<file path="src/rtl/frame_former_buffer_if.sv">
// AXI-Stream style beat bus shared by the upstream and downstream sides of
// the frame former buffer. The master drives the beat, the slave drives
// tready back.
interface frame_former_buffer_if #(
    parameter int DATA_WIDTH = 64
);
    logic [DATA_WIDTH-1:0]   tdata;
    logic [DATA_WIDTH/8-1:0] tkeep;
    logic                    tlast;
    logic                    tvalid;
    logic                    tready;

    modport master (
        output tdata,
        output tkeep,
        output tlast,
        output tvalid,
        input  tready
    );

    modport slave (
        input  tdata,
        input  tkeep,
        input  tlast,
        input  tvalid,
        output tready
    );
endinterface

</file>
<file path="src/rtl/frame_former_buffer.sv">
// Frame former buffer: first-word-fall-through circular buffer for
// AXI-Stream beats. It tracks the occupancy in beats (FFSTail) and the
// number of complete frames held (FrameCount). The downstream stage uses
// these counts to decide when a frame may be released.
//
// S_AXIS.tready depends only on registered state, so no combinational path
// runs from M_AXIS.tready through the buffer. As a result, a pop on a full
// buffer cannot admit a push in the same cycle.
module frame_former_buffer #(
    parameter  int MAX_INTERNAL_SPACE = 64,
    parameter  int DATA_WIDTH         = 64,
    localparam int PTR_W              = $clog2(MAX_INTERNAL_SPACE),
    localparam int CNT_W              = PTR_W + 1
) (
    input  logic                        ACLK,
    input  logic                        ARESET,
    frame_former_buffer_if.slave        S_AXIS,
    frame_former_buffer_if.master       M_AXIS,
    output logic [CNT_W-1:0]            FFSTail,
    output logic [CNT_W-1:0]            FrameCount
);

    localparam int                KEEP_W   = DATA_WIDTH / 8;
    localparam int                ENTRY_W  = DATA_WIDTH + KEEP_W + 1;
    localparam logic [CNT_W-1:0]  FULL_LVL = CNT_W'(MAX_INTERNAL_SPACE);

    // Reject parameterisations the pointer arithmetic cannot support.
    // Pointer wrap relies on natural overflow of a power-of-two depth.
    if (MAX_INTERNAL_SPACE < 2 ||
        (MAX_INTERNAL_SPACE & (MAX_INTERNAL_SPACE - 1)) != 0) begin : g_bad_depth
        $error("frame_former_buffer: MAX_INTERNAL_SPACE must be a power of two >= 2");
    end
    if (DATA_WIDTH < 8 || (DATA_WIDTH % 8) != 0) begin : g_bad_width
        $error("frame_former_buffer: DATA_WIDTH must be a non-zero multiple of 8");
    end

    // Storage holds {tlast, tkeep, tdata}. It is deliberately not reset.
    logic [ENTRY_W-1:0] r_mem [MAX_INTERNAL_SPACE];

    logic [PTR_W-1:0]   r_wr_ptr;
    logic [PTR_W-1:0]   r_rd_ptr;
    logic [CNT_W-1:0]   r_count;
    logic [CNT_W-1:0]   r_frames;
    // Holds tready low for the cycles in which reset was sampled, so the
    // upstream side does not see the buffer as ready during reset.
    logic               r_in_reset;

    logic               w_push;
    logic               w_pop;
    logic               w_push_last;
    logic               w_pop_last;
    logic               w_full;
    logic               w_empty;
    logic [ENTRY_W-1:0] w_wr_entry;
    logic [ENTRY_W-1:0] w_head;

    assign w_full      = (r_count == FULL_LVL);
    assign w_empty     = (r_count == '0);

    assign S_AXIS.tready = !r_in_reset && !w_full;
    assign M_AXIS.tvalid = !w_empty;

    assign w_push      = S_AXIS.tvalid & S_AXIS.tready;
    assign w_pop       = M_AXIS.tvalid & M_AXIS.tready;

    assign w_wr_entry  = {S_AXIS.tlast, S_AXIS.tkeep, S_AXIS.tdata};
    assign w_head      = r_mem[r_rd_ptr];

    // The head entry falls through to the outputs. It stays stable until it
    // is popped, because only a pop moves the read pointer.
    assign {M_AXIS.tlast, M_AXIS.tkeep, M_AXIS.tdata} = w_head;

    assign w_push_last = w_push & S_AXIS.tlast;
    assign w_pop_last  = w_pop  & w_head[ENTRY_W-1];

    assign FFSTail     = r_count;
    assign FrameCount  = r_frames;

    // Write an accepted beat into the slot at the write pointer.
    always_ff @(posedge ACLK) begin
        if (w_push) begin
            r_mem[r_wr_ptr] <= w_wr_entry;
        end
    end

    // Track whether reset was sampled at the last edge (gates tready).
    always_ff @(posedge ACLK) begin
        r_in_reset <= ARESET;
    end

    // Advance the write pointer on each push. Modulo-depth wrap is implicit.
    always_ff @(posedge ACLK) begin
        if (ARESET) begin
            r_wr_ptr <= '0;
        end else if (w_push) begin
            r_wr_ptr <= r_wr_ptr + 1'b1;
        end
    end

    // Advance the read pointer on each pop. Modulo-depth wrap is implicit.
    always_ff @(posedge ACLK) begin
        if (ARESET) begin
            r_rd_ptr <= '0;
        end else if (w_pop) begin
            r_rd_ptr <= r_rd_ptr + 1'b1;
        end
    end

    // Occupancy: +1 on push only, -1 on pop only, otherwise held.
    always_ff @(posedge ACLK) begin
        if (ARESET) begin
            r_count <= '0;
        end else begin
            case ({w_push, w_pop})
                2'b10:   r_count <= r_count + 1'b1;
                2'b01:   r_count <= r_count - 1'b1;
                default: r_count <= r_count;
            endcase
        end
    end

    // Complete-frame count: follows tlast beats entering and leaving.
    always_ff @(posedge ACLK) begin
        if (ARESET) begin
            r_frames <= '0;
        end else begin
            case ({w_push_last, w_pop_last})
                2'b10:   r_frames <= r_frames + 1'b1;
                2'b01:   r_frames <= r_frames - 1'b1;
                default: r_frames <= r_frames;
            endcase
        end
    end

    // Structural invariants of the counters.
    a_count_range: assert property (@(posedge ACLK) disable iff (ARESET)
        r_count <= FULL_LVL);
    a_frames_le_count: assert property (@(posedge ACLK) disable iff (ARESET)
        r_frames <= r_count);

endmodule
</file>
<file path="src/flat_wrapper.sv">
// flat-port wrapper written by rule: the top's interface ports become plain ports
module frame_former_buffer_flat 
#(
    parameter  int MAX_INTERNAL_SPACE = 64,
    parameter  int DATA_WIDTH         = 64,
    localparam int PTR_W              = $clog2(MAX_INTERNAL_SPACE),
    localparam int CNT_W              = PTR_W + 1
)
  (ACLK, ARESET, FFSTail, FrameCount, S_AXIS_tdata, S_AXIS_tkeep, S_AXIS_tlast, S_AXIS_tvalid, S_AXIS_tready, M_AXIS_tdata, M_AXIS_tkeep, M_AXIS_tlast, M_AXIS_tvalid, M_AXIS_tready);
  frame_former_buffer_if #(.DATA_WIDTH(DATA_WIDTH)) S_AXIS_i ();
  frame_former_buffer_if #(.DATA_WIDTH(DATA_WIDTH)) M_AXIS_i ();
  input  logic ACLK;
  input  logic ARESET;
  output logic [CNT_W-1:0] FFSTail;
  output logic [CNT_W-1:0] FrameCount;
  input wire logic [$bits(S_AXIS_i.tdata)-1:0] S_AXIS_tdata;
  input wire logic [$bits(S_AXIS_i.tkeep)-1:0] S_AXIS_tkeep;
  input wire logic [$bits(S_AXIS_i.tlast)-1:0] S_AXIS_tlast;
  input wire logic [$bits(S_AXIS_i.tvalid)-1:0] S_AXIS_tvalid;
  output wire logic [$bits(S_AXIS_i.tready)-1:0] S_AXIS_tready;
  output wire logic [$bits(M_AXIS_i.tdata)-1:0] M_AXIS_tdata;
  output wire logic [$bits(M_AXIS_i.tkeep)-1:0] M_AXIS_tkeep;
  output wire logic [$bits(M_AXIS_i.tlast)-1:0] M_AXIS_tlast;
  output wire logic [$bits(M_AXIS_i.tvalid)-1:0] M_AXIS_tvalid;
  input wire logic [$bits(M_AXIS_i.tready)-1:0] M_AXIS_tready;
  assign S_AXIS_i.tdata = S_AXIS_tdata;
  assign S_AXIS_i.tkeep = S_AXIS_tkeep;
  assign S_AXIS_i.tlast = S_AXIS_tlast;
  assign S_AXIS_i.tvalid = S_AXIS_tvalid;
  assign S_AXIS_tready = S_AXIS_i.tready;
  assign M_AXIS_tdata = M_AXIS_i.tdata;
  assign M_AXIS_tkeep = M_AXIS_i.tkeep;
  assign M_AXIS_tlast = M_AXIS_i.tlast;
  assign M_AXIS_tvalid = M_AXIS_i.tvalid;
  assign M_AXIS_i.tready = M_AXIS_tready;
  frame_former_buffer #(.MAX_INTERNAL_SPACE(MAX_INTERNAL_SPACE), .DATA_WIDTH(DATA_WIDTH)) u_core (.ACLK(ACLK), .ARESET(ARESET), .S_AXIS(S_AXIS_i), .M_AXIS(M_AXIS_i), .FFSTail(FFSTail), .FrameCount(FrameCount));
endmodule
</file>
<file path="config.mk">
export PLATFORM = ihp-sg13g2
export DESIGN_NAME = frame_former_buffer_flat
export DESIGN_NICKNAME = d
export VERILOG_FILES = /design/src/rtl/frame_former_buffer_if.sv /design/src/rtl/frame_former_buffer.sv /design/src/flat_wrapper.sv
export SDC_FILE = /design/constraint.sdc
export NUM_CORES = 2
export LEC_CHECK = 0
export BUFFER_PORTS_ARGS = -buffer_cell sg13g2_buf_1
export CAP_MARGIN = 0
export CORE_MARGIN = 25
export CORE_UTILIZATION = 40
export CTS_CLUSTER_SIZE = 4
export DETAILED_ROUTE_END_ITERATION = 16
export SYNTH_ARGS = -nofsm -noshare
export SYNTH_HDL_FRONTEND = slang
export SYNTH_MEMORY_MAX_BITS = 65536
export SYNTH_SLANG_ARGS = --single-unit
</file>
<file path="constraint.sdc">
create_clock -name ACLK -period 5.4 [get_ports ACLK]
set_input_delay 1.35 -clock ACLK [delete_from_list [all_inputs] [get_ports ACLK]]
set_output_delay 1.35 -clock ACLK [all_outputs]
set_load 0.05 [all_outputs]
</file>
# Yosys cells after proc, flatten, opt, wreduce, memory -nomap -nowiden

Memories as Yosys holds them, arrays and structs flattened. A register that Yosys moved wholly into a read port is not among the register bits.
Cells that the tools add are included.
Widths: inputs -> output; s select.

Add/subtract/negate cells: 6
Equal/unequal tests: 5
Multiplexer cells: 6
Bitwise operators: 4
Reduce and logical (&&, ||, !) cells: 7

Operators with widths:

| operator            | number |
|---|---|
| $pmux 7 s2          | 2 |
| $add 7x1->7 const B | 2 |
| $sub 7x1->7 const B | 2 |
| $add 6x1->6 const B | 2 |
| $mux 6              | 2 |
| $eq 7x7->1 const B  | 1 |
| $logic_not 7->1     | 1 |
| $and 1x1->1         | 4 |
| $eq 2x1->1 const B  | 2 |
| $eq 2x2->1 const B  | 2 |
| $reduce_bool 2->1   | 2 |
| $logic_not 1->1     | 3 |
| $mux 1              | 2 |
| $logic_and 1x1->1   | 1 |

Bits in registers: 27
RAM bits: 4672
Word-level logic and storage cells: 34
Memories: 1

Memory list:

| memory       | words | bits a word | read ports | clocked after Yosys merged registers in | write ports | RTL line                  | text |
|---|---|---|---|---|---|---|---|
| u_core.r_mem | 64    | 73          | 1          | 1                                       | 1           | frame_former_buffer.sv:38 | `logic [ENTRY_W-1:0] r_mem [MAX_INTERNAL_SPACE];` |

# Longest topological paths before layout

Depth in word-level cells: 7
Depth in mapped cells: 14
Mapped depth without buffers: 7

# Worst setup path before layout

Ideal clock, no wire load.

Path kind: reg2out
Start: register with a tool-made name
End: output M_AXIS_tdata[11]
Arrival: 1.541 ns
Data required time: 4.050 ns
Setup slack: 2.509 ns
Stages on the path, launching flop included: 9
Path through: dfrbpq_1 buf_8 buf_8 buf_4 buf_2 buf_4 mux4_1 mux4_1 mux4_1

RTL lines:

| element   | RTL line           | text |
|---|---|---|
| to (decl) | flat_wrapper.sv:21 | `output wire logic [$bits(M_AXIS_i.tdata)-1:0] M_AXIS_tdata;` |

==> results.py <==
metrics = {
    "run_status": {
        "status": "finished, violations left",
        "violations": "fanout limit",
    },
    "timing": {
        "fin_worst_skew_ns": 0.0394,
        "worst_slew_pin_slew_ns": 1.02,
        "fin_crit_ns": 4.70,
        "setup_viol": 0,
        "relSlewSlack_pct": 59.4,
        "slew_viol_final": 0,
        "final.setup.tns_ns": 0,
        "rsz0062_at_grt": "false",
        "max_clock_freq_ghz": 0.213,
        "fin_crit_sh_pct": 87.1,
        "finalHoldViolCount": 0,
        "drv_fanout": 7,
    },
    "floorplan": {
        "start_util_pct": 40.2,
        "std_cell_rows": 265,
        "ios": 166,
        "dieArea_um2": 1120000,
        "tap_cells": 0,
        "die_h_um": 1060,
        "floorplan.die.width_um": 1060,
        "fp.coreArea_um2": 1010000,
    },
    "pwr": {
        "ir_worst_vdd_mv": 11.8,
        "leakage_nw": 36000,
        "powerDensity_nw_per_um2": 226,
    },
    "synthesis": {
        "yosysWarnings": 1,
        "synth-seq-area-share_pct": 56.9,
        "synth-seq-cells": 4705,
        "syn_inst": 13000,
        "ys_types": 30,
        "synth_ff_type": "dfrbpq_1",
        "syn_area_um2": 405000,
        "avgSynthCellArea_um2": 31.3,
    },
    "clock_network": {
        "postCtsSetupBuffers": 0,
        "clockBufferDepth": 5,
        "cts_made_buffers": 1502,
        "holdBufCountCts": 0,
        "ctsResizeCount": 0,
        "htree_levels": 8,
        "clkTransAtPathRegs_ns": 0.02,
        "clk_latency_ns": 0.60,
        "cts_tree": "built",
        "root_buffer": "buf_16",
        "clkSinkCount": 4705,
    },
    "detailed_routing": {
        "wl_metal2_um": 462000,
        "dr.first_iter.drc_count": 5920,
        "first_pass_iters": 5,
        "vias_per_cell": 6.19,
        "route.metal4.wl_um": 11500,
        "drt_wl_total_um": 893000,
        "post-route-drc-count": 0,
        "wl_per_cell_um": 44.6,
        "num_vias": 124000,
        "antenna_left": 0,
        "wl_metal3_um": 419000,
    },
    "min_path": {
        "min_from": "u_core.r_mem[25][72]$_DFFE_PP_",
        "holdCritPathClass": "reg -> reg",
    },
    "setup_path": {
        "cp_max_fo": 8,
        "r2r-start": "u_core.FFSTail[1]$_SDFFE_PP0P_",
        "worstPathRequired_ns": 4.05,
        "arrival_ns": 3.35,
        "path_class": "reg -> out",
        "critPathCaptureType": "output pin",
        "cp-start-kind": "register",
    },
    "global_route": {
        "grt_max_degree": 17,
        "grt.total_usage_pct": 10.0,
        "grt_first_pass_wirelength_um": 1250000,
        "grt_pass1_vias": 136000,
        "grt_remaining_overflow": 0,
        "antenna_found_initial": 32,
    },
    "flow_run": {
        "cap_violations": 0,
    },
    "finish": {
        "regArea_um2": 230000,
        "multi_input_area_um2": 146000,
        "area.growth.synth_to_final_pct": 24.2,
        "final_util_pct": 49.9,
        "nets": 20000,
        "drive_gt1_share_pct": 10.6,
        "fill_cells": 51000,
    },
    "placed_design": {
        "place_congestion": 0.461,
        "portBuffers": 165,
        "dp_hpwl_um": 654000,
    },
}
[power by group]
group          internal, W  switching, W
sequential          0.0479      0.000197
combinational      0.00354       0.00352
clock               0.0430        0.0153
total               0.0945        0.0190
[worst paths after layout]
kind | to | slack, ns | cells past startpoint
max | M_AXIS_tdata[36] | 0.70 | 10
min | u_core.r_mem[25][72]$_DFFE_PP_ | 0.28 | 2
max reg2reg | u_core.r_mem[59][33]$_DFFE_PP_ | 2.24 | 9
min reg2reg | u_core.r_mem[25][72]$_DFFE_PP_ | 0.28 | 2
[final cells by class]
cell class	instances	share of cell area, %
Antenna cell	27	0.0292
Clock buffer	1605	14.5
Clock inverter	2	0.00253
Inverter	12	0.0130
Multi-Input combinational cell	6656	29.0
Sequential cell	4705	45.8
Tie cell	4705	6.79
Timing Repair Buffer	2325	3.83
[Yosys cell counts, types with 42 or more instances]
| cell | instances | area (µm²) |
|---|---|---|
| dfrbpq_1 | 4705 | 230000 |
| mux2_1 | 4691 | 85100 |
| mux4_1 | 1485 | 56600 |
| buf_1 | 663 | 4810 |
| buf_16 | 300 | 13600 |
| buf_8 | 247 | 5830 |
| buf_2 | 211 | 1910 |
| buf_4 | 161 | 2340 |
| nand2_1 | 151 | 1100 |
| o21ai_1 | 108 | 980 |
| nor2_1 | 50 | 363 |
| a21oi_1 | 42 | 381 |
[cell usage in the layout, fill, tap and decap left out, types with 12 or more instances in the layout]
| master | n |
|---|---|
| dfrbpq_1 | 4705 |
| tiehi | 4705 |
| mux2_1 | 4691 |
| buf_1 | 1833 |
| buf_16 | 1605 |
| mux4_1 | 1485 |
| buf_2 | 309 |
| nand2_1 | 151 |
| buf_4 | 130 |
| o21ai_1 | 108 |
| buf_8 | 53 |
| nor2_1 | 50 |
| a21oi_1 | 42 |
| antennanp | 27 |
| nand2b_1 | 23 |
| nor2b_1 | 20 |
| nor3_1 | 15 |
| inv_1 | 13 |
| nand3_1 | 13 |
| xnor2_1 | 12 |
[cell families after synthesis]
group	synth area share (%)
XOR/XNOR	0.0753
flip-flops	56.9
other	0.00179
AND/OR/NAND/NOR	0.621
buffers and inverters	7.05
multiplexers	35.0
AO/OA/AOI/OAI	0.341
[worst max-delay path, cell delays in order, from the launching register on]
cell and delay, ns:
dfrbpq_1 0.41, buf_8 0.18, buf_4 0.14, buf_1 0.25
buf_1 0.28, buf_1 0.30, mux4_1 0.16, mux4_1 0.19
a21oi_1 0.08, o21ai_1 0.44, buf_1 0.32
[routing by layer]
metal	share of wire [%]	GRT usage, %	vias up
Metal3	47	17.4	1271
Metal2	52	23.0	59600
Metal5	0.060	0	-
Metal4	1.3	0.159	59
Metal1	-	-	63100
[sequential cells by signal, summed over array words and instances (netlist names), named ones only]
| name | cells |
|---|---|
| u_core.r_wr_ptr | 6 |
| u_core.r_mem | 4672 |
| u_core.FFSTail | 7 |
| u_core.FrameCount | 7 |
| u_core.r_rd_ptr | 6 |
| u_core.r_in_reset | 1 |
[per-stage QoR]
step	setup WS [ns]	hold slack (ns)	area, µm²	instances	power, W
global route	0.292	0.266	503000	20000	0.116
CTS	0.425	0.282	503000	20000	0.114
floorplan	2.51	0.262	439000	17700	0.0536
global placement	0.933	0.272	430000	18400	0.0555
detailed placement	0.922	0.276	430000	18400	0.0555
finish	0.698	0.282	503000	20000	0.114
(Power assumes the default switching activity.)
